Note: the PDK is modified. The flow below ran on IHP SG13G2 with a modified .lib file, in which the cells' delays, pin capacitances and power were randomly rescaled. The results are therefore not those of the original IHP SG13G2. The other PDK files (.lef, .gds, wire RC) are unchanged.

[src/rtl/pong_disp_pkg.sv]
// rtl/pong_disp_pkg.sv - shared types and anode constants for the pong display controller
package pong_disp_pkg;

  // Which source currently owns the display
  typedef enum logic {
    SRC_SCORE = 1'b0,
    SRC_MSG   = 1'b1
  } src_t;

  // Slot phase: digit driven, or all anodes off between digits
  typedef enum logic {
    PH_SHOW  = 1'b0,
    PH_BLANK = 1'b1
  } phase_t;

  localparam logic [3:0] ANODE_OFF = 4'b1111;

  // Active-low one-hot anode pattern for digit idx (3 -> 0111, 0 -> 1110)
  function automatic logic [3:0] anode_pattern(input logic [1:0] idx);
    return ~(4'b0001 << idx);
  endfunction

endpackage

[src/rtl/disp_slot_timer.sv]
// rtl/disp_slot_timer.sv - SHOW/BLANK phase, digit index and frame-boundary strobe
module disp_slot_timer
  import pong_disp_pkg::*;
#(
  parameter int DWELL = 50000,
  parameter int BLANK = 500
) (
  input  logic       clk,
  input  logic       rst_n,
  output phase_t     phase,
  output logic [1:0] idx,
  output logic       slot_start,
  output logic       frame_tick
);

  localparam int CMAX = (DWELL > BLANK) ? DWELL : BLANK;
  localparam int CW   = $clog2(CMAX + 1);
  localparam logic [CW-1:0] SHOW_LAST  = CW'(DWELL - 1);
  localparam logic [CW-1:0] BLANK_LAST = CW'((BLANK > 0) ? BLANK - 1 : 0);

  logic [CW-1:0] cnt;
  logic          show_last;
  logic          slot_end;

  // Decode end of phase/slot; with no blanking the slot ends with its SHOW phase
  always_comb begin
    show_last  = (phase == PH_SHOW) && (cnt == SHOW_LAST);
    slot_end   = 1'b0;
    if (BLANK == 0) begin
      slot_end = show_last;
    end else begin
      slot_end = (phase == PH_BLANK) && (cnt == BLANK_LAST);
    end
    slot_start = (phase == PH_SHOW) && (cnt == '0);
    frame_tick = slot_end && (idx == 2'd0);
  end

  // Phase counter and digit walk 3,2,1,0,3,...
  always_ff @(posedge clk or negedge rst_n) begin
    if (!rst_n) begin
      cnt   <= '0;
      phase <= PH_SHOW;
      idx   <= 2'd3;
    end else if (slot_end) begin
      cnt   <= '0;
      phase <= PH_SHOW;
      idx   <= idx - 2'd1;
    end else if (show_last) begin
      cnt   <= '0;
      phase <= PH_BLANK;
    end else begin
      cnt   <= cnt + CW'(1);
    end
  end

endmodule

[src/rtl/pong_display_ctrl.sv]
// rtl/pong_display_ctrl.sv - four-digit scan with score/message arbitration and blink
module pong_display_ctrl
  import pong_disp_pkg::*;
#(
  parameter int DWELL      = 50000,
  parameter int BLANK      = 500,
  parameter int MSG_FRAMES = 500,
  parameter int BLINK_BIT  = 6
) (
  input  logic        clk,
  input  logic        rst_n,
  input  logic [15:0] score_digits,
  input  logic        msg_req,
  input  logic [15:0] msg_digits,
  input  logic [3:0]  blink_mask,
  input  logic        blink_en,
  output logic [3:0]  dmux,
  output logic [3:0]  anode,
  output logic        msg_ack,
  output logic        busy
);

  localparam int MW = $clog2(MSG_FRAMES + 1);
  localparam logic [MW-1:0] MF_LAST = MW'(MSG_FRAMES - 1);

  phase_t        phase;
  logic [1:0]    idx;
  logic          slot_start;
  logic          frame_tick;

  src_t          src, src_nxt;
  logic          accept, done;
  logic          eligible;
  logic [15:0]   framecnt;
  logic [15:0]   msg_reg;
  logic [MW-1:0] msg_cnt;
  logic [15:0]   src_data;
  logic [3:0]    nibble;
  logic          blink_off;

  disp_slot_timer #(
    .DWELL(DWELL),
    .BLANK(BLANK)
  ) u_timer (
    .clk       (clk),
    .rst_n     (rst_n),
    .phase     (phase),
    .idx       (idx),
    .slot_start(slot_start),
    .frame_tick(frame_tick)
  );

  // Source FSM next state: switches only at frame boundaries
  always_comb begin
    src_nxt = src;
    accept  = 1'b0;
    done    = 1'b0;
    case (src)
      SRC_SCORE: begin
        if (frame_tick && msg_req && eligible) begin
          accept  = 1'b1;
          src_nxt = SRC_MSG;
        end
      end
      SRC_MSG: begin
        if (frame_tick && (msg_cnt == MF_LAST)) begin
          done    = 1'b1;
          src_nxt = SRC_SCORE;
        end
      end
      default: src_nxt = SRC_SCORE;
    endcase
  end

  // Source state, message latch, frame counters and the fairness flag
  always_ff @(posedge clk or negedge rst_n) begin
    if (!rst_n) begin
      src      <= SRC_SCORE;
      eligible <= 1'b1;
      framecnt <= '0;
      msg_reg  <= '0;
      msg_cnt  <= '0;
      msg_ack  <= 1'b0;
      busy     <= 1'b0;
    end else begin
      src     <= src_nxt;
      msg_ack <= accept;
      busy    <= (src_nxt == SRC_MSG);
      if (frame_tick) framecnt <= framecnt + 16'd1;
      if (accept) begin
        msg_reg <= msg_digits;
        msg_cnt <= '0;
      end else if ((src == SRC_MSG) && frame_tick && !done) begin
        msg_cnt <= msg_cnt + MW'(1);
      end
      // A score frame starting after a message re-arms the requester; it is
      // complete by the next boundary, which is where eligibility is used.
      if (done) begin
        eligible <= 1'b0;
      end else if ((src == SRC_SCORE) && slot_start && (idx == 2'd3)) begin
        eligible <= 1'b1;
      end
    end
  end

  // Select the active source nibble and decide whether this digit is blinked off
  always_comb begin
    src_data  = (src == SRC_MSG) ? msg_reg : score_digits;
    nibble    = src_data[{idx, 2'b00} +: 4];
    blink_off = blink_en && blink_mask[idx] && framecnt[BLINK_BIT];
  end

  // Output registers: digit code snapshotted at slot start, anodes follow phase
  always_ff @(posedge clk or negedge rst_n) begin
    if (!rst_n) begin
      dmux  <= 4'h0;
      anode <= ANODE_OFF;
    end else if (phase == PH_SHOW) begin
      anode <= blink_off ? ANODE_OFF : anode_pattern(idx);
      if (slot_start) dmux <= nibble;
    end else begin
      anode <= ANODE_OFF;
    end
  end

endmodule

[config.mk]
export PLATFORM = ihp-sg13g2
export DESIGN_NAME = pong_display_ctrl
export DESIGN_NICKNAME = d
export VERILOG_FILES = /design/src/rtl/pong_disp_pkg.sv /design/src/rtl/disp_slot_timer.sv /design/src/rtl/pong_display_ctrl.sv
export SDC_FILE = /design/constraint.sdc
export NUM_CORES = 1
export LEC_CHECK = 0
export BUFFER_PORTS_ARGS = -buffer_cell sg13g2_buf_2
export CAP_MARGIN = 20
export CORE_MARGIN = 20
export CORE_UTILIZATION = 50
export CTS_BUF_LIST = sg13g2_buf_2 sg13g2_buf_4 sg13g2_buf_8
export DETAILED_ROUTE_END_ITERATION = 12
export LIB_FILES = /design/modified/sg13g2_stdcell_typ_1p20V_25C.lib
export PLACE_DENSITY_LB_ADDON = 0.05
export SYNTH_ARGS = -nofsm -noshare
export SYNTH_HDL_FRONTEND = slang
export SYNTH_SLANG_ARGS = --single-unit
[constraint.sdc]
create_clock -name clk -period 3.36 [get_ports clk]
set_input_delay 0.336 -clock clk [delete_from_list [all_inputs] [get_ports clk]]
set_output_delay 0.336 -clock clk [all_outputs]
set_load 0.02 [all_outputs]
[ihp-sg13g2_excerpts/config.mk]
# From ihp-sg13g2/config.mk (excerpt)
# The design's config.mk overrides what is set with ?=.
export DONT_USE_CELLS += \
sg13g2_lgcp_1 \
sg13g2_sighold \
sg13g2_slgcp_1 \
sg13g2_dfrbp_2
export MIN_ROUTING_LAYER    ?= Metal2
export MAX_ROUTING_LAYER    ?= Metal5
[ihp-sg13g2_excerpts/tech.lef]
# From ihp-sg13g2/lef/sg13g2_tech.lef (excerpt)
LAYER Metal1
  TYPE ROUTING ;
  DIRECTION HORIZONTAL ;
  PITCH 0.42 ;
  WIDTH 0.16 ;
END Metal1
LAYER Metal2
  TYPE ROUTING ;
  DIRECTION VERTICAL ;
  PITCH 0.48 ;
  WIDTH 0.20 ;
END Metal2
LAYER Metal3
  TYPE ROUTING ;
  DIRECTION HORIZONTAL ;
  PITCH 0.42 ;
  WIDTH 0.20 ;
END Metal3
LAYER Metal4
  TYPE ROUTING ;
  DIRECTION VERTICAL ;
  PITCH 0.48 ;
  WIDTH 0.20 ;
END Metal4
LAYER Metal5
  TYPE ROUTING ;
  DIRECTION HORIZONTAL ;
  PITCH 0.42 ;
  WIDTH 0.20 ;
END Metal5
# From ihp-sg13g2/lef/sg13g2_stdcell.lef (excerpt)
SITE CoreSite
  CLASS CORE ;
  SIZE 0.48 BY 3.78 ;
END CoreSite
[ihp-sg13g2_excerpts/setRC.tcl]
# From ihp-sg13g2/setRC.tcl (excerpt)
# Resistance in kohm and capacitance in pF, per um of wire. Final timing uses extracted values instead.
set_layer_rc -layer Metal2 -resistance 2.53519E-03 -capacitance 1.69121E-04
set_layer_rc -layer Metal3 -resistance 1.54329E-03 -capacitance 1.82832E-04
set_layer_rc -layer Metal4 -resistance 6.31424E-04 -capacitance 1.66454E-04
set_layer_rc -layer Metal5 -resistance 6.84051E-04 -capacitance 8.57431E-05
set_wire_rc -signal -resistance 2.07259E-03 -capacitance 1.73072E-04
set_wire_rc -clock -resistance 2.48603E-03 -capacitance 1.44812E-04
[ihp-sg13g2_excerpts/modified/cells.lib]
/* Modified .lib (not the original IHP SG13G2 values) */
/* Excerpt of the modified library that the flow read. Cells: for some kinds of gate, the type with
   the most total area after synthesis of run 1. It also covers part of the worst setup path after
   layout of run 1. Delay tables are given for some arcs of that path, cut to the rows and columns
   near its slews and loads. The other tables are samples, cut to their first index points. Other
   cells, attributes and tables are omitted. */
/* /design/modified/sg13g2_stdcell_typ_1p20V_25C.lib (modified) */
library (sg13g2_stdcell_typ_1p20V_25C) {
  delay_model : table_lookup;
  capacitive_load_unit (1,pf);
  leakage_power_unit : "1pW";
  time_unit : "1ns";
  voltage_unit : "1V";
  nom_voltage : 1.2;
  power_lut_template (POWER_7x7ds1) {
    variable_1 : input_transition_time;
    variable_2 : total_output_net_capacitance;
  }
  lu_table_template (TIMING_DELAY_7x7ds1) {
    variable_1 : input_net_transition;
    variable_2 : total_output_net_capacitance;
  }
  power_lut_template (passive_POWER_7x1ds1) {
    variable_1 : input_transition_time;
  }
  cell (sg13g2_a21oi_1) {
    area : 9.072;
    cell_leakage_power : 95.0159;
    pin (Y) {
      direction : "output";
      function : "!((A1*A2)+B1)";
      timing () {
        related_pin : "A1";
        timing_sense : negative_unate;
        timing_type : combinational;
        cell_rise (TIMING_DELAY_7x7ds1) {
          index_1 ("0.0186, 0.0966");
          index_2 ("0.001, 0.0234, 0.039");
          values ( \
            "0.0548849, 0.209083, 0.314421", \
            "0.0849979, 0.24706, 0.352894" \
          );
        }
      }
    }
    pin (A1) {
      direction : "input";
      capacitance : 0.0029235;
    }
    pin (A2) {
      direction : "input";
      capacitance : 0.00295801;
    }
    pin (B1) {
      direction : "input";
      capacitance : 0.00279194;
    }
  }
  cell (sg13g2_and2_1) {
    area : 9.072;
    cell_leakage_power : 88.0704;
    pin (X) {
      direction : "output";
      function : "(A*B)";
      timing () {
        related_pin : "A";
        timing_sense : positive_unate;
        timing_type : combinational;
        cell_rise (TIMING_DELAY_7x7ds1) {
          index_1 ("0.0186, 0.0966");
          index_2 ("0.001, 0.0234");
          values ( \
            "0.0649715, 0.13238", \
            "0.0965175, 0.16488" \
          );
        }
      }
    }
    pin (A) {
      direction : "input";
      capacitance : 0.00269511;
    }
    pin (B) {
      direction : "input";
      capacitance : 0.00268829;
    }
  }
  cell (sg13g2_buf_1) {
    area : 7.2576;
    cell_leakage_power : 84.9441;
    pin (X) {
      direction : "output";
      function : "A";
      timing () {
        related_pin : "A";
        timing_sense : positive_unate;
        timing_type : combinational;
        cell_fall (TIMING_DELAY_7x7ds1) {
          index_1 ("0.174, 0.3294, 0.6408");
          index_2 ("0.039, 0.0648, 0.108");
          values ( \
            "0.162788, 0.210014, 0.288694", \
            "0.188233, 0.235511, 0.314217", \
            "0.223261, 0.270428, 0.348859" \
          );
        }
      }
    }
    pin (A) {
      direction : "input";
      capacitance : 0.00307821;
    }
  }
  cell (sg13g2_dfrbpq_1) {
    area : 48.9888;
    cell_leakage_power : 296.099;
    pin (Q) {
      direction : "output";
      function : "IQ";
      timing () {
        related_pin : "CLK";
        timing_sense : non_unate;
        timing_type : rising_edge;
        cell_rise (TIMING_DELAY_7x7ds1) {
          index_1 ("0.0186, 0.0966");
          index_2 ("0.0234, 0.039, 0.0648");
          values ( \
            "0.283592, 0.339036, 0.43103", \
            "0.332419, 0.388012, 0.479547" \
          );
        }
      }
    }
    pin (CLK) {
      direction : "input";
      capacitance : 0.00354519;
      internal_power () {
        rise_power (passive_POWER_7x1ds1) {
          index_1 ("0.0186, 0.0966");
          values ( \
            "0.00950025, 0.00916803" \
          );
        }
      }
    }
    pin (D) {
      direction : "input";
      capacitance : 0.00181711;
    }
    pin (RESET_B) {
      direction : "input";
      capacitance : 0.00651092;
    }
    ff (IQ,IQN) {
      clear : "RESET_B'";
      clocked_on : "CLK";
      next_state : "D";
    }
  }
  cell (sg13g2_inv_1) {
    area : 5.4432;
    cell_leakage_power : 44.7323;
    pin (Y) {
      direction : "output";
      function : "!(A)";
      timing () {
        related_pin : "A";
        timing_sense : negative_unate;
        timing_type : combinational;
        cell_rise (TIMING_DELAY_7x7ds1) {
          index_1 ("0.0186, 0.0966, 0.174");
          index_2 ("0.001, 0.0234, 0.039");
          values ( \
            "0.024472, 0.101027, 0.152483", \
            "0.0474017, 0.151581, 0.205087", \
            "0.0588566, 0.191626, 0.251372" \
          );
        }
      }
    }
    pin (A) {
      direction : "input";
      capacitance : 0.00318287;
    }
  }
  cell (sg13g2_mux4_1) {
    area : 38.1024;
    cell_leakage_power : 260.386;
    pin (X) {
      direction : "output";
      function : "(A0*(!S0*!S1))+(A1*(S0*!S1))+(A2*(!S0*S1))+(A3*(S0*S1))";
      timing () {
        related_pin : "A0";
        timing_sense : positive_unate;
        timing_type : combinational;
        cell_rise (TIMING_DELAY_7x7ds1) {
          index_1 ("0.0186, 0.0966");
          index_2 ("0.001, 0.0234");
          values ( \
            "0.182866, 0.288843", \
            "0.226693, 0.33285" \
          );
        }
      }
      internal_power () {
        related_pin : "S1";
        rise_power (POWER_7x7ds1) {
          index_1 ("0.0186, 0.0966");
          index_2 ("0.001, 0.0234, 0.039");
          values ( \
            "0.00765956, 0.00796774, 0.00801481", \
            "0.00796177, 0.00833504, 0.00835955" \
          );
        }
      }
    }
    pin (A0) {
      direction : "input";
      capacitance : 0.00314411;
    }
    pin (A1) {
      direction : "input";
      capacitance : 0.00311851;
    }
    pin (A2) {
      direction : "input";
      capacitance : 0.00314259;
    }
    pin (A3) {
      direction : "input";
      capacitance : 0.00321238;
    }
    pin (S0) {
      direction : "input";
      capacitance : 0.00932112;
    }
    pin (S1) {
      direction : "input";
      capacitance : 0.0056704;
    }
  }
  cell (sg13g2_nand2_1) {
    area : 7.2576;
    cell_leakage_power : 34.9356;
    pin (Y) {
      direction : "output";
      function : "!(A*B)";
    }
    pin (A) {
      direction : "input";
      capacitance : 0.00369399;
    }
    pin (B) {
      direction : "input";
      capacitance : 0.00381199;
    }
  }
  cell (sg13g2_nand4_1) {
    area : 10.8864;
    pin (Y) {
      direction : "output";
      function : "!(A*B*C*D)";
      timing () {
        related_pin : "D";
        timing_sense : negative_unate;
        timing_type : combinational;
        cell_fall (TIMING_DELAY_7x7ds1) {
          index_1 ("0.174, 0.3294, 0.6408");
          index_2 ("0.001, 0.0234");
          values ( \
            "0.14927, 0.369854", \
            "0.179938, 0.417738", \
            "0.221408, 0.498405" \
          );
        }
      }
    }
    pin (A) {
      direction : "input";
      capacitance : 0.00367492;
    }
    pin (B) {
      direction : "input";
      capacitance : 0.00385324;
    }
    pin (C) {
      direction : "input";
      capacitance : 0.00387721;
    }
    pin (D) {
      direction : "input";
      capacitance : 0.00383916;
    }
  }
  cell (sg13g2_nor2_1) {
    area : 7.2576;
    cell_leakage_power : 37.3156;
    pin (Y) {
      direction : "output";
      function : "!(A+B)";
    }
    pin (A) {
      direction : "input";
      capacitance : 0.00322312;
    }
    pin (B) {
      direction : "input";
      capacitance : 0.0030942;
    }
  }
  cell (sg13g2_nor4_2) {
    area : 21.7728;
    pin (Y) {
      direction : "output";
      function : "!(A+B+C+D)";
      timing () {
        related_pin : "D";
        timing_sense : negative_unate;
        timing_type : combinational;
        cell_rise (TIMING_DELAY_7x7ds1) {
          index_1 ("0.0966, 0.174");
          index_2 ("0.001, 0.0468, 0.078");
          values ( \
            "0.0925948, 0.391118, 0.589523", \
            "0.111719, 0.420335, 0.618547" \
          );
        }
      }
    }
    pin (A) {
      direction : "input";
      capacitance : 0.00610441;
    }
    pin (B) {
      direction : "input";
      capacitance : 0.00606019;
    }
    pin (C) {
      direction : "input";
      capacitance : 0.00601238;
    }
    pin (D) {
      direction : "input";
      capacitance : 0.00586601;
    }
  }
  cell (sg13g2_o21ai_1) {
    area : 9.072;
    cell_leakage_power : 77.2504;
    pin (Y) {
      direction : "output";
      function : "!((A1+A2)*B1)";
      timing () {
        related_pin : "A1";
        timing_sense : negative_unate;
        timing_type : combinational;
        cell_rise (TIMING_DELAY_7x7ds1) {
          index_1 ("0.0186, 0.0966, 0.174");
          index_2 ("0.001, 0.0234, 0.039");
          values ( \
            "0.0634994, 0.212446, 0.314435", \
            "0.0905809, 0.24323, 0.345488", \
            "0.10819, 0.269577, 0.372209" \
          );
        }
      }
    }
    pin (A1) {
      direction : "input";
      capacitance : 0.00465274;
    }
    pin (A2) {
      direction : "input";
      capacitance : 0.00461003;
    }
    pin (B1) {
      direction : "input";
      capacitance : 0.00442929;
    }
  }
  cell (sg13g2_or2_1) {
    area : 9.072;
    cell_leakage_power : 65.4901;
    pin (X) {
      direction : "output";
      function : "(A+B)";
      timing () {
        related_pin : "B";
        timing_sense : positive_unate;
        timing_type : combinational;
        cell_rise (TIMING_DELAY_7x7ds1) {
          index_1 ("0.0186, 0.0966, 0.174");
          index_2 ("0.001, 0.0234");
          values ( \
            "0.0386211, 0.0871838", \
            "0.0639098, 0.112988", \
            "0.0797668, 0.129469" \
          );
        }
      }
    }
    pin (A) {
      direction : "input";
      capacitance : 0.00254281;
    }
    pin (B) {
      direction : "input";
      capacitance : 0.00236603;
    }
  }
  cell (sg13g2_xnor2_1) {
    area : 14.5152;
    cell_leakage_power : 128.546;
    pin (Y) {
      direction : "output";
      function : "!(A^B)";
      timing () {
        related_pin : "A";
        timing_sense : non_unate;
        timing_type : combinational;
        cell_rise (TIMING_DELAY_7x7ds1) {
          index_1 ("0.0186, 0.0966, 0.174");
          index_2 ("0.001, 0.0234, 0.039");
          values ( \
            "0.0538521, 0.184551, 0.273584", \
            "0.0811184, 0.216397, 0.30579", \
            "0.0980567, 0.243903, 0.334069" \
          );
        }
      }
      internal_power () {
        related_pin : "B";
        rise_power (POWER_7x7ds1) {
          index_1 ("0.0186, 0.0966");
          index_2 ("0.001, 0.0234");
          values ( \
            "0.00851149, 0.00847611", \
            "0.00815069, 0.00831938" \
          );
        }
      }
    }
    pin (A) {
      direction : "input";
      capacitance : 0.00545314;
    }
    pin (B) {
      direction : "input";
      capacitance : 0.00493566;
    }
  }
}
# results with the modified .lib
== Yosys cells after proc, flatten, opt, wreduce, memory -nomap -nowiden ==
Cells that the tools add are included.
Word-level totals
  output and inout bits: 10
  memories: 0
  input port bits: 40
  RAM bits: 0
  register bits after elaboration: 71
  bits in latches: 0
  word-level logic and storage cells: 64
  ROM bits: 0
Operators by class
  shift-type cells: 2
  divide/modulo/power cells: 0
  bitwise gates (word level): 3
  $lt $le $gt $ge: 1
  reduce and logical (&&, ||, !) cells: 20
  add/subtract/negate cells: 4
  mux-type cells: 19
  eq/ne operators: 4
  multipliers: 0
Operators by type and width (number)
  16-bit 2-to-1 mux: 3
  16-bit by 1-bit adder with 16-bit output, second input constant: 2
  9-bit 2-to-1 mux: 2
  16-bit == test, second input constant: 1
  16-bit by 9-bit == test with 1-bit output, second input constant: 1
  16-bit zero test: 1
  16-bit by 5-bit variable part select with 4-bit output: 1
  1-bit logical AND: 13
  1-bit 2-to-1 mux: 10
  9-bit by 1-bit adder with 9-bit output, second input constant: 1
  9-bit == test, second input constant: 1
  4-bit 2-to-1 mux: 2
  2-bit nonzero test: 3
  4-bit inverter: 1
  1-bit by 2-bit left shift with 4-bit output, first input constant: 1
  2-bit by 3-bit less-than comparator with 1-bit output, second input constant: 1
  1-bit binary-select mux with 2-bit select: 1
  2-bit == test, second input constant: 1
  2-bit zero test: 1
  1-bit inverter: 2
  1-bit case mux with 2 select lines: 1
  2-bit AND reduction: 1
  2-bit by 1-bit subtractor with 2-bit output, second input constant: 1
  1-bit zero test: 1

== Logic depth before layout (Yosys ltp) ==
Gate-level depths: netlist of run 1.
  depth after elaboration: 10
  mapped depth: 7
  gate-level depth less buffers: 5

== Cells and area by module ==
Synthesis of run 1 repeated with hierarchy kept, for this count alone.
Unflattened totals
  cells, all modules: 269
  area, all modules: 5553.8 um2
By module, submodules not included
  pong_display_ctrl: instances 1, area an instance 3839.2 um2, cells an instance 175
  disp_slot_timer: instances 1, area an instance 1714.6 um2, cells an instance 94

== Worst setup path after synthesis of run 1 ==
OpenSTA, ideal clock, no wires.
  path type: register -> register
  start: register u_timer.cnt[6]
  end: register msg_reg[1]
  path buffers: 1
  data arrival time: 1355 ps
  slack: 1849 ps
  setup time: 156 ps
  stages on the path, launching flop included: 7
  cells stage by stage: dfrbpq_1 nand4_1 nor4_2 and3_2 nand2_2 buf_8 mux2_1
Between the ends
  word-level cells in the longest chain between the ends: 7
RTL lines
  start, declared: line disp_slot_timer.sv:21  | logic [CW-1:0] cnt;
  start signal, assigned: line disp_slot_timer.sv:52  | cnt <= cnt + CW'(1);
  16-bit by 9-bit == test with 1-bit output: line disp_slot_timer.sv:32  | slot_end = (phase == PH_BLANK) && (cnt == BLANK_LAST);
  1-bit logical AND: line disp_slot_timer.sv:32
  1-bit logical AND: line disp_slot_timer.sv:35  | frame_tick = slot_end && (idx == 2'd0);
  1-bit logical AND (2 in a row): line pong_display_ctrl.sv:60  | if (frame_tick && msg_req && eligible) begin
  1-bit 2-to-1 mux: line pong_display_ctrl.sv:60
  1-bit 2-to-1 mux: line pong_display_ctrl.sv:58  | case (src)
  end signal, assigned: line pong_display_ctrl.sv:91  | msg_reg <= msg_digits;
  end, declared: line pong_display_ctrl.sv:35  | logic [15:0] msg_reg;
No other way between the ends.
A chain may end at the register's enable or synchronous reset.

== Worst setup path after layout of run 1 ==
  start: register u_timer.cnt[6]
  end: register msg_cnt[3]
Between the ends
  word-level cells in the longest chain between the ends: 9
RTL lines
  16-bit by 9-bit == test with 1-bit output *: line disp_slot_timer.sv:32
  1-bit logical AND *: line disp_slot_timer.sv:32
  1-bit logical AND *: line disp_slot_timer.sv:35
  1-bit logical AND: line pong_display_ctrl.sv:66  | if (frame_tick && (msg_cnt == MF_LAST)) begin
  1-bit 2-to-1 mux: line pong_display_ctrl.sv:66
  1-bit 2-to-1 mux: line pong_display_ctrl.sv:58
  1-bit zero test: line pong_display_ctrl.sv:93  | end else if ((src == SRC_MSG) && frame_tick && !done) begin
  1-bit logical AND: line pong_display_ctrl.sv:93
  2-bit nonzero test (no source line)
  end signal, assigned: line pong_display_ctrl.sv:94  | msg_cnt <= msg_cnt + MW'(1);
  end, declared: line pong_display_ctrl.sv:36  | logic [MW-1:0] msg_cnt;
Every way passes the cells marked *; elsewhere a longest branch is shown, timed or not.

== The excerpt's cells in the synthesized netlist of run 1 ==
Cells by type
  dfrbpq_1: number 62, area of all instances 3037.3 um2
  mux4_1: number 9, area of all instances 342.9 um2
  xnor2_1: number 16, area of all instances 232.2 um2
  a21oi_1: number 18, area of all instances 163.3 um2
  o21ai_1: number 18, area of all instances 163.3 um2
  nor2_1: number 22, area of all instances 159.7 um2
  and2_1: number 13, area of all instances 117.9 um2
  nand2_1: number 16, area of all instances 116.1 um2
  nand4_1: number 9, area of all instances 98.0 um2
  inv_1: number 16, area of all instances 87.1 um2
  buf_1: number 8, area of all instances 58.1 um2
  nor4_2: number 1, area of all instances 21.8 um2
  or2_1: number 2, area of all instances 18.1 um2
  types not in the excerpt (15): number 62, area of all instances 818.3 um2
  all cells: number 272, area of all instances 5434.1 um2

== Worst setup path after layout of run 1, arc by arc ==
Loads are pin plus wire capacitance. Wire resistance can move a delay away from a plain table lookup.
Start of the path
  path type: register -> register
  clock arrival at the launching flip-flop: 0.2963 ns
Arc by arc
  dfrbpq_1: arc CLK -> Q, transitions rise -> rise, wire delay to the input 0.0000 ns, input slew 0.0258 ns, fanout 8, load 0.0417 pF, cell delay 0.3527 ns, arrival at the output 0.6490 ns
  nand4_1: arc D -> Y, transitions rise -> fall, wire delay to the input 0.0008 ns, input slew 0.2228 ns, fanout 1, load 0.0076 pF, cell delay 0.2259 ns, arrival at the output 0.8758 ns
  nor4_2: arc D -> Y, transitions fall -> rise, wire delay to the input 0.0001 ns, input slew 0.1608 ns, fanout 4, load 0.0165 pF, cell delay 0.2122 ns, arrival at the output 1.0881 ns
  nand3_1: arc C -> Y, transitions rise -> fall, wire delay to the input 0.0002 ns, input slew 0.2167 ns, fanout 8, load 0.0463 pF, cell delay 0.4744 ns, arrival at the output 1.5626 ns
  buf_1: arc A -> X, transitions fall -> fall, wire delay to the input 0.0010 ns, input slew 0.4740 ns, fanout 7, load 0.0428 pF, cell delay 0.2112 ns, arrival at the output 1.7748 ns
  nor3_1: arc B -> Y, transitions fall -> rise, wire delay to the input 0.0002 ns, input slew 0.1153 ns, fanout 1, load 0.0044 pF, cell delay 0.1410 ns, arrival at the output 1.9160 ns
  or2_1: arc B -> X, transitions rise -> rise, wire delay to the input 0.0000 ns, input slew 0.1354 ns, fanout 1, load 0.0039 pF, cell delay 0.0783 ns, arrival at the output 1.9943 ns
At the end point
  data arrival time: 1.9944 ns
  required time: 3.5141 ns
  slack: 1.5197 ns

# results with the modified .lib
==> results of run 1 <==
layout make-up:
type / count / area [um2] / area share
Sequential cell: 62 / 3040 / 0.478
Multi-Input combinational cell: 184 / 2220 / 0.349
Timing Repair Buffer: 70 / 597 / 0.0940
Clock buffer: 19 / 410 / 0.0646
Inverter: 16 / 87.1 / 0.0137
stage by stage:
step	worst slack [ns]	utilization	cell area (um2)
2_1_floorplan	1.85	-	5430
3_3_place_gp	1.59	0.583	5940
3_5_place_dp	1.53	0.583	5940
4_1_cts	1.52	0.623	6350
5_1_grt	1.34	0.623	6350
6_report	1.52	0.623	6350
cells by family after synthesis:
family                    share of synthesized area
DFF                                           0.559
xor gates and xnor gates                     0.0614
AOI/OAI and AO/OA                            0.0601
muxes                                         0.117
and+or+nand+nor                               0.170
buffers and inverters                        0.0327
power by group through the flow:
stage | clock network (mW) | logic (mW) | registers (mW)
6_report | 0.640 | 0.0308 | 0.840
4_1_cts | 0.651 | 0.0312 | 0.840
2_1_floorplan | 0 | 0.000687 | 0.848
5_1_grt | 0.680 | 0.0332 | 0.840
3_5_place_dp | 0 | 0.0312 | 0.847
3_3_place_gp | 0 | 0.0313 | 0.847
routing by layer:
layer,share of wire,track usage,vias to the layer above
Metal1,-,-,1167
Metal2,0.53,0.153,980
Metal3,0.47,0.108,23
Metal4,0.0065,0,0
Metal5,0,0,-
worst max path at each step:
stage | end | start | cells past startpoint
3_5_place_dp | msg_cnt[3] | u_timer.cnt[6] | 6
6_report | msg_cnt[3] | u_timer.cnt[6] | 6
4_1_cts | msg_cnt[3] | u_timer.cnt[6] | 6
2_1_floorplan | msg_reg[1] | u_timer.cnt[6] | 6
5_1_grt | msg_cnt[3] | u_timer.cnt[6] | 6
3_3_place_gp | msg_cnt[3] | u_timer.cnt[6] | 6
layout by cell type (no fill, tap or decap), drive strengths merged:
cell    instances
or2             2
inv            16
nand4           9
nor2b           1
mux4            9
dfrbpq         62
buf            89
a21oi          18
xnor2          16
nand2b          2
o21ai          18
nor4            5
and4            3
mux2           16
nand3b          1
nand2          17
and3            6
xor2            7
nor3            8
nand3          11
nor2           22
and2           13
==> flow_summary.json, run 1 <==
{
  "routedWlPerCell_um": 26.1,
  "cell_taking_the_most_area_after_synthesis": "dfrbpq_1",
  "synth.net_count": 312,
  "portBuffers": 49,
  "global_route_wire_length_before_repair_um": 14900,
  "clk_latency_ns": 0.30,
  "worst_hold_startpoint": "msg_digits[4]",
  "critPathBufInv": 1,
  "post_drt_via_cell_ratio": 6.18,
  "cts_num_sinks": 62,
  "antenna_found_initial": 0,
  "antenna_left": 0,
  "drt_pre_antenna_iters": 4,
  "gp_congestion": 0.520,
  "hold_slack_ns": 0.264,
  "yosysMostFrequentCell": "dfrbpq_1",
  "grt_max_degree": 17,
  "detail_route.drc_violations": 0,
  "final_min_period_over_clock_period": 0.548,
  "cts.repair.resized": 0,
  "timing.critical_path.arrival_ns": 1.99,
  "pwr-share-clk": 0.424,
  "failed_checks": "fanout limit",
  "synth-seq-cells": 62,
  "grt.overflow.total": 0,
  "metal4_wirelength_um": 60,
  "totalPowerFinal_mw": 1.51,
  "floorplan.die_area_mm2": 0.0208,
  "worstReg2RegStart": "u_timer.cnt[6]",
  "finalSetupTns_ns": 0,
  "worst-setup-path-type": "register to register",
  "tightestPinTransition_ns": 0.474,
  "finalNonFillerCells": 351,
  "route.final.wire_length_um": 9170,
  "synth_area_mm2": 0.00543,
  "cpMaxStageDelayCell": "nand3_1",
  "synthesis.area_per_instance_um2": 20.0,
  "die-height_um": 144,
  "cts_tree": "done",
  "maxCapViolations": 0,
  "worstPathMaxFanout": 8,
  "critical_path.max_stage_delay_ns": 0.47,
  "period_minus_slack_ns": 1.84,
  "core.rowCount": 26,
  "core_region_area_mm2": 0.0102,
  "worstRegToRegCells": 6,
  "fmax_mhz": 543,
  "final_hold_viols": 0,
  "routed-via-count": 2170,
  "power_frac_seq": 0.556,
  "timing.rr.end": "msg_cnt[3]",
  "holdPathEnd": "msg_reg[4]",
  "ctsRootBufferMaster": "buf_4",
  "worst_setup_path_start_kind": "register",
  "total_leakage_power_nw": 207,
  "yosys.cell_types.count": 28,
  "num_antenna_cells": 0,
  "syn_to_final_growth_pct": 16.9,
  "gr-usage-all-layers": 0.0640,
  "clk_transition_reported_paths_ns": 0.03,
  "synth_top_cell_area_share": 0.559,
  "cts-buffers-inserted": 17,
  "longest_clk_path_bufs": 2,
  "critical_path_required_ns": 3.51,
  "yosys-top-cells-area": "dfrbpq_1 56%, mux4_1 6.3%, mux2_1 5.3%",
  "fanout_violations": 1,
  "power_density_mw_per_mm2": 238,
  "switching_share": 0.170,
  "drt_first_iter_violations": 98,
  "grt_pass1_vias": 2347,
  "layout.nets": 391,
  "postCtsSetupRepairBufs": 0,
  "route.metal3.wl_um": 4290,
  "internal-power_mw": 1.25,
  "status": "complete, but fails checks",
  "cts_h_tree_lvls": 4,
  "top_family_by_delay_on_critical_path": "simple AND/OR/NAND/NOR gates",
  "drt-metal2-wl_um": 4820,
  "cts_hold_buf": 0,
  "synth-warning-count": 1,
  "max-slew-margin-rel": 0.811,
  "final-setup-viol-count": 0,
  "power.switching_mw": 0.257,
  "die_width_um": 144,
  "sequential_share_of_the_synthesized_area": 0.559,
  "crit_chain": "nand4_1 -> nor4_2 -> nand3_1 -> buf_1 -> nor3_1 -> or2_1",
  "placed_cells_incl_taps": 332,
  "floorplan.io_pins": 50,
  "post_route_cells_drive_above_1_share": 0.208,
  "nFillCells": 507,
  "dp_hpwl_um": 7100,
  "hold_class": "input port to register",
  "vdd_ir_drop_max_v": 0.00282,
  "post_synth_most_frequent_cells": "62 x dfrbpq_1, 22 x nor2_1, 18 x a21oi_1, 18 x o21ai_1",
  "start_util": 0.533,
  "whs_path_depth": 2,
  "report.final.slew_viol_count": 0,
  "rrSetupSlack_ns": 1.52,
  "synthesis.instances": 272,
  "power_frac_comb": 0.020,
  "tap_cells": 0,
  "setup_repair_after_global_routing_missed_its_margin": "false",
  "skew_ns": 0.00586,
  "cp-end-kind": "register",
  "yosys_most_used_dff": "dfrbpq_1"
}
Note: power is estimated with default switching activity, not from simulation.
==> run 2: changes to the inputs <==
--- a/config.mk
+++ b/config.mk
@@ -5,6 +5,7 @@
 export SDC_FILE = /design/constraint.sdc
 export NUM_CORES = 1
 export LEC_CHECK = 0
+export ABC_AREA = 1
 export BUFFER_PORTS_ARGS = -buffer_cell sg13g2_buf_2
 export CAP_MARGIN = 20
 export CORE_MARGIN = 20
==> constraint.sdc (replaced) <==
create_clock -name clk -period 1.9 [get_ports clk]
set_input_delay 0.19 -clock clk [delete_from_list [all_inputs] [get_ports clk]]
set_output_delay 0.19 -clock clk [all_outputs]
set_load 0.02 [all_outputs]
# results with the modified .lib
==> run 2 against run 1 <==
The flow still finishes with violations (fanout limit). Final cell count is 27% higher. Core utilization is 0.41 points lower. Clock power increased by 78%. Register-to-register slack got worse by 1.4 ns. Die area grew 1.8%. Power grew 77%. Critical endpoint is now msg_reg[2]. Maximum frequency grew 6.1%.
==> flow_summary.json, run 2 <==
{
  "status": "complete, but fails checks",
  "failed_checks": "fanout limit",
  "layout_commonest_cell": "dfrbpq_1",
  "final-seq-area_mm2": 0.00304,
  "total_leakage_power_nw": 210,
  "portBuffers": 49,
  "tap_cells": 0,
  "crit_chain": "nand2_1 -> or4_1 -> nor2_2 -> nand2_2 -> buf_1 -> nor2_2 -> buf_2 -> buf_2 -> buf_2 -> nand2_1 -> o21ai_1",
  "antenna_left": 0,
  "synth.mux.area_fraction": 0.0163,
  "yosys-top-cells-area": "dfrbpq_1 55%, o21ai_1 7.3%, inv_1 5.9%",
  "metal4_wirelength_um": 137,
  "maxUsedRoutingLayer": "Metal5",
  "report.final.slew_viol_count": 0,
  "synth-simple-area-share": 0.199,
  "synthesis.area_per_instance_um2": 15.9,
  "final_hold_viols": 0,
  "yosys.area_share.xor_xnor": 0.0547,
  "finalSetupTns_ns": 0,
  "timing.critical_path.mode_cell": "buf_2",
  "cts_num_sinks": 62,
  "synth_compound_gate_area_share": 0.113,
  "synth-warning-count": 1,
  "critPathBufInv": 4,
  "cts_hold_buf": 0,
  "setup_repair_after_global_routing_missed_its_margin": "false",
  "final-setup-viol-count": 0,
  "drt_pre_antenna_iters": 4,
  "hold_class": "input port to register",
  "tightestPinTransition_ns": 0.269,
  "vdd_ir_drop_max_v": 0.00471,
  "hold_slack_ns": 0.0708,
  "worstRegToRegCells": 11,
  "cp-end-kind": "register",
  "die-height_um": 146,
  "post_drt_via_cell_ratio": 5.72,
  "internal-power_mw": 2.19,
  "core_region_area_mm2": 0.0107,
  "whs_path_depth": 3,
  "power_frac_seq": 0.545,
  "power.switching_mw": 0.477,
  "global_route_wire_length_before_repair_um": 16300,
  "floorplan.io_pins": 50,
  "drt-metal2-wl_um": 5640,
  "clk_transition_reported_paths_ns": 0.03,
  "grt_max_degree": 17,
  "synth.net_count": 391,
  "power_density_mw_per_mm2": 402,
  "gr-usage-all-layers": 0.0681,
  "gp_congestion": 0.499,
  "multi_input_area_mm2": 0.00214,
  "power_frac_comb": 0.026,
  "longest_clk_path_bufs": 2,
  "cts_h_tree_lvls": 4,
  "cts_tree": "done",
  "antenna_found_initial": 0,
  "synth_area_mm2": 0.00557,
  "setup_slack_ns": 0.165,
  "sequential_share_of_the_synthesized_area": 0.545,
  "dpl_worst_slack_ns": 0.128,
  "final_min_period_over_clock_period": 0.913,
  "skew_ns": 0.00738,
  "synthesis.instances": 351,
  "fanout_violations": 1,
  "cts.repair.resized": 0,
  "yosysMostFrequentCell": "dfrbpq_1",
  "worst_setup_path_start_kind": "register",
  "detail_route.drc_violations": 0,
  "synth-seq-cells": 62,
  "cpMaxStageDelayCell": "dfrbpq_1",
  "core.rowCount": 27,
  "synth_top_cell_area_share": 0.545,
  "yosys_most_used_dff": "dfrbpq_1",
  "crit_cells": 11,
  "die_width_um": 146,
  "mostFrequentLayoutCells": "62 x dfrbpq_1, 60 x inv_1, 55 x buf_2",
  "nFillCells": 595,
  "route.metal3.wl_um": 4480,
  "cell_taking_the_most_area_after_synthesis": "dfrbpq_1",
  "syn_to_final_growth_pct": 19.2,
  "cts-buffers-inserted": 17,
  "post_route_cells_drive_above_1_share": 0.181,
  "synth_comb_area_leader": "simple AND/OR/NAND/NOR gates",
  "start_util": 0.519,
  "maxCapViolations": 0,
  "num_antenna_cells": 0,
  "switching_share": 0.179,
  "clk_latency_ns": 0.30,
  "fmax_mhz": 576,
  "worst-setup-path-type": "register to register",
  "grt_pass1_vias": 2665,
  "route.final.wire_length_um": 10300,
  "post_synth_most_frequent_cells": "62 x dfrbpq_1, 60 x inv_1, 45 x o21ai_1, 31 x nand2_1, 29 x nor2_1",
  "yosys.cell_types.count": 28,
  "pwr-share-clk": 0.429,
  "grt.overflow.total": 0,
  "period_minus_slack_ns": 1.73,
  "totalPowerFinal_mw": 2.67,
  "dp_hpwl_um": 8080,
  "top_family_by_delay_on_critical_path": "simple AND/OR/NAND/NOR gates",
  "worstPathMaxFanout": 8,
  "layout.nets": 487,
  "timing.critical_path.arrival_ns": 1.87,
  "ctsRootBufferMaster": "buf_4",
  "max-slew-margin-rel": 0.893,
  "drt_first_iter_violations": 163,
  "floorplan.die_area_mm2": 0.0212,
  "critical_path.max_stage_delay_ns": 0.29,
  "critical_path_required_ns": 2.04,
  "routedWlPerCell_um": 23.0,
  "rrSetupSlack_ns": 0.17,
  "routed-via-count": 2556
}
-- run 2: cells by family (layout without fill, tap and decap cells) --
family	Yosys count	count (layout)
XOR/XNOR	21	21
AND/OR/NAND/NOR	126	126
AO/OA/AOI/OAI	68	68
multiplexers	5	5
buffers and inverters	69	165
flip-flops	62	62
-- run 2: power groups by stage --
stage          registers [mW]  clock network (mW)  logic (mW)
4_1_cts                  1.45                1.16      0.0704
6_report                 1.45                1.14      0.0698
3_5_place_dp             1.47                   0      0.0701
3_3_place_gp             1.47                   0      0.0701
5_1_grt                  1.45                1.21      0.0752
2_1_floorplan            1.47                   0     0.00770
-- run 2: worst paths after layout --
| kind | from | endpoint |
|---|---|---|
| worst max-delay path | u_timer.cnt[4] | msg_reg[2] |
| worst min-delay path | msg_digits[8] | msg_reg[8] |
| worst max register to register | u_timer.cnt[4] | msg_reg[2] |
| worst min register to register | u_timer.cnt[0] | u_timer.cnt[0] |
| max in group asynchronous | rst_n | msg_reg[0] |
| min in group asynchronous | rst_n | msg_reg[3] |
-- run 2: worst reg2reg max path: stages, from the launching register on --
cell      delay, ns
dfrbpq_1       0.29
nand2_1        0.21
or4_1          0.19
nor2_2         0.09
nand2_2        0.13
buf_1          0.09
nor2_2         0.09
buf_2          0.13
buf_2          0.12
buf_2          0.12
nand2_1        0.09
o21ai_1        0.04
-- run 2: metal layers --
metal / vias to the layer above / GRT usage
Metal3: 31 / 0.108
Metal5: - / 0
Metal2: 1122 / 0.172
Metal4: 2 / 0
Metal1: 1401 / -
-- run 2: final cells by class --
class | count | area share
sequential | 62 | 0.457
multi-input combinational | 220 | 0.322
inverter | 62 | 0.0519
clock buffer | 19 | 0.0617
timing repair buffer | 84 | 0.107
-- run 2: through the flow --
step | cells | area (um2) | util
5_1_grt | 447 | 6640 | 0.619
4_1_cts | 442 | 6600 | 0.615
6_report | 447 | 6640 | 0.619
2_1_floorplan | 351 | 5570 | -
3_3_place_gp | 423 | 6190 | 0.577
3_5_place_dp | 423 | 6190 | 0.577
-- run 2: repair_timing --
action,4_1_cts,5_1_grt
setup buffers,0,5
endpoints found under the setup margin,0,12
endpoints found under the hold margin,0,0
==> run 3: changes to the inputs <==
--- a/config.mk
+++ b/config.mk
@@ -6,7 +6,7 @@
 export NUM_CORES = 1
 export LEC_CHECK = 0
 export ABC_AREA = 1
-export BUFFER_PORTS_ARGS = -buffer_cell sg13g2_buf_2
+export BUFFER_PORTS_ARGS = -buffer_cell sg13g2_buf_4
 export CAP_MARGIN = 20
 export CORE_MARGIN = 20
 export CORE_UTILIZATION = 50
# results with the modified .lib
==> run 3 against run 2 <==
The run still ends with fanout limit unresolved. Cell area rose by 4.2%. Worst hold slack got worse by 0.0042 ns. Global-route usage rose by 0.094 points. Largest cell class unchanged.
==> flow_summary.json, run 3 (synthesized netlist as in run 2, its figures left out) <==
{
  "worstPathMaxFanout": 6,
  "core_region_area_mm2": 0.0107,
  "grt_pass1_vias": 2699,
  "holdPathEnd": "msg_reg[6]",
  "power_density_mw_per_mm2": 388,
  "setup_slack_ns": 0.158,
  "fanout_violations": 1,
  "dp_hpwl_um": 8130,
  "dpl_worst_slack_ns": 0.158,
  "tightestPinTransition_ns": 0.255,
  "gp_congestion": 0.497,
  "critical_path_required_ns": 2.03,
  "syn_to_final_growth_pct": 24.3,
  "die-height_um": 146,
  "worstRegToRegCells": 12,
  "worst_hold_startpoint": "msg_digits[6]",
  "status": "complete, but fails checks",
  "layout_commonest_cell": "dfrbpq_1",
  "cts_num_sinks": 62,
  "whs_path_depth": 3,
  "cts_tree": "done",
  "postLayoutCoreUtil": 0.645,
  "maxCapViolations": 0,
  "start_util": 0.519,
  "cts_h_tree_lvls": 4,
  "post_drt_via_cell_ratio": 5.70,
  "finalSetupTns_ns": 0,
  "grt_max_degree": 17,
  "timing.critical_path.arrival_ns": 1.87,
  "drt_first_iter_violations": 146,
  "drt_pre_antenna_iters": 4,
  "cts_hold_buf": 0,
  "global_route_wire_length_before_repair_um": 16500,
  "clk_transition_reported_paths_ns": 0.03,
  "startpoint": "u_timer.cnt[13]",
  "routed-via-count": 2558,
  "totalPowerFinal_mw": 2.69,
  "max-slew-margin-rel": 0.898,
  "period_minus_slack_ns": 1.74,
  "die_width_um": 146,
  "failed_checks": "fanout limit",
  "final-setup-viol-count": 0,
  "post_route_cells_drive_above_1_share": 0.178,
  "tap_cells": 0,
  "report.final.slew_viol_count": 0,
  "route.final.wire_length_um": 10300,
  "final_hold_viols": 0,
  "ctsRootBufferMaster": "buf_4",
  "antenna_left": 0,
  "core.rowCount": 27,
  "portBuffers": 49,
  "detail_route.drc_violations": 0,
  "grt.overflow.total": 0,
  "hold_slack_ns": 0.0666,
  "skew_ns": 0.00409,
  "cp-end-kind": "register",
  "cts-buffers-inserted": 17,
  "worst-setup-path-type": "register to register",
  "hold_class": "input port to register",
  "nFillCells": 557,
  "antenna_found_initial": 0,
  "routedWlPerCell_um": 22.9,
  "gr-usage-all-layers": 0.0691,
  "longest_clk_path_bufs": 2,
  "layout.nets": 489,
  "fmax_mhz": 574,
  "setup_repair_after_global_routing_missed_its_margin": "false",
  "final_min_period_over_clock_period": 0.917,
  "worstReg2RegStart": "u_timer.cnt[13]",
  "worst_setup_path_start_kind": "register",
  "vdd_ir_drop_max_v": 0.00532,
  "floorplan.io_pins": 50,
  "total_leakage_power_nw": 205,
  "rrSetupSlack_ns": 0.16,
  "floorplan.die_area_mm2": 0.0212,
  "num_antenna_cells": 0,
  "mostFrequentLayoutCells": "62 x dfrbpq_1, 60 x inv_1, 51 x buf_4",
  "clk_latency_ns": 0.30,
  "timing.rr.end": "msg_cnt[1]"
}
## run 3: changes by cell type in the layout (fill, tap and decap cells not counted)
cell,previous run,this run
buf_4,2,51
nor2_1,29,28
buf_1,30,34
buf_2,55,4
nor2_2,5,6
## run 3: report_power, final
part | total, mW | switching [mW] | internal (mW)
Sequential | 1.46 | 0.00210 | 1.45
Clock | 1.14 | 0.435 | 0.706
Combinational | 0.0921 | 0.0382 | 0.0539
## run 3: area by class of cell
type / count / area, um2 / share of cell area
flip-flops and latches: 62 / 3040 / 0.439
multi-input cells: 220 / 2140 / 0.309
repair buffers: 86 / 991 / 0.143
clock buffers: 19 / 410 / 0.0592
inverters: 62 / 345 / 0.0498
## run 3: how the worst max path moves through the flow
stage          cells past startpoint          to
2_1_floorplan                      9  msg_cnt[7]
3_3_place_gp                      10  msg_reg[0]
3_5_place_dp                      11  msg_cnt[1]
4_1_cts                           11  msg_cnt[1]
5_1_grt                           10  msg_reg[8]
6_report                          12  msg_cnt[1]
## run 3: worst max-delay path, stage by stage (launching register included)
cell      delay [ns]
dfrbpq_1        0.24
inv_1           0.12
nand4_1         0.19
or2_1           0.13
nor2_2          0.09
nand2_2         0.13
buf_4           0.10
nor2_2          0.08
nor2_2          0.06
nor2_2          0.12
nor2_2          0.12
buf_1           0.10
o21ai_1         0.08
## run 3: stage by stage
step | cell area [um2] | cells
after floorplan | 5570 | 351
after global placement | 6490 | 428
after detailed placement | 6490 | 428
after CTS | 6900 | 447
after global routing | 6920 | 449
final | 6920 | 449
## run 3: routing by layer
layer   GRT usage  wire length [um]  up-vias
Metal3      0.108              4430       41
Metal5          0                 5        -
Metal2      0.177              5660     1102
Metal1          -                 -     1413
Metal4          0               181        2
## run 3: timing repair
action                                  4_1_cts  5_1_grt
setup buffers                                 0        2
endpoints found under the setup margin        0        9
gates resized for setup                       0        1
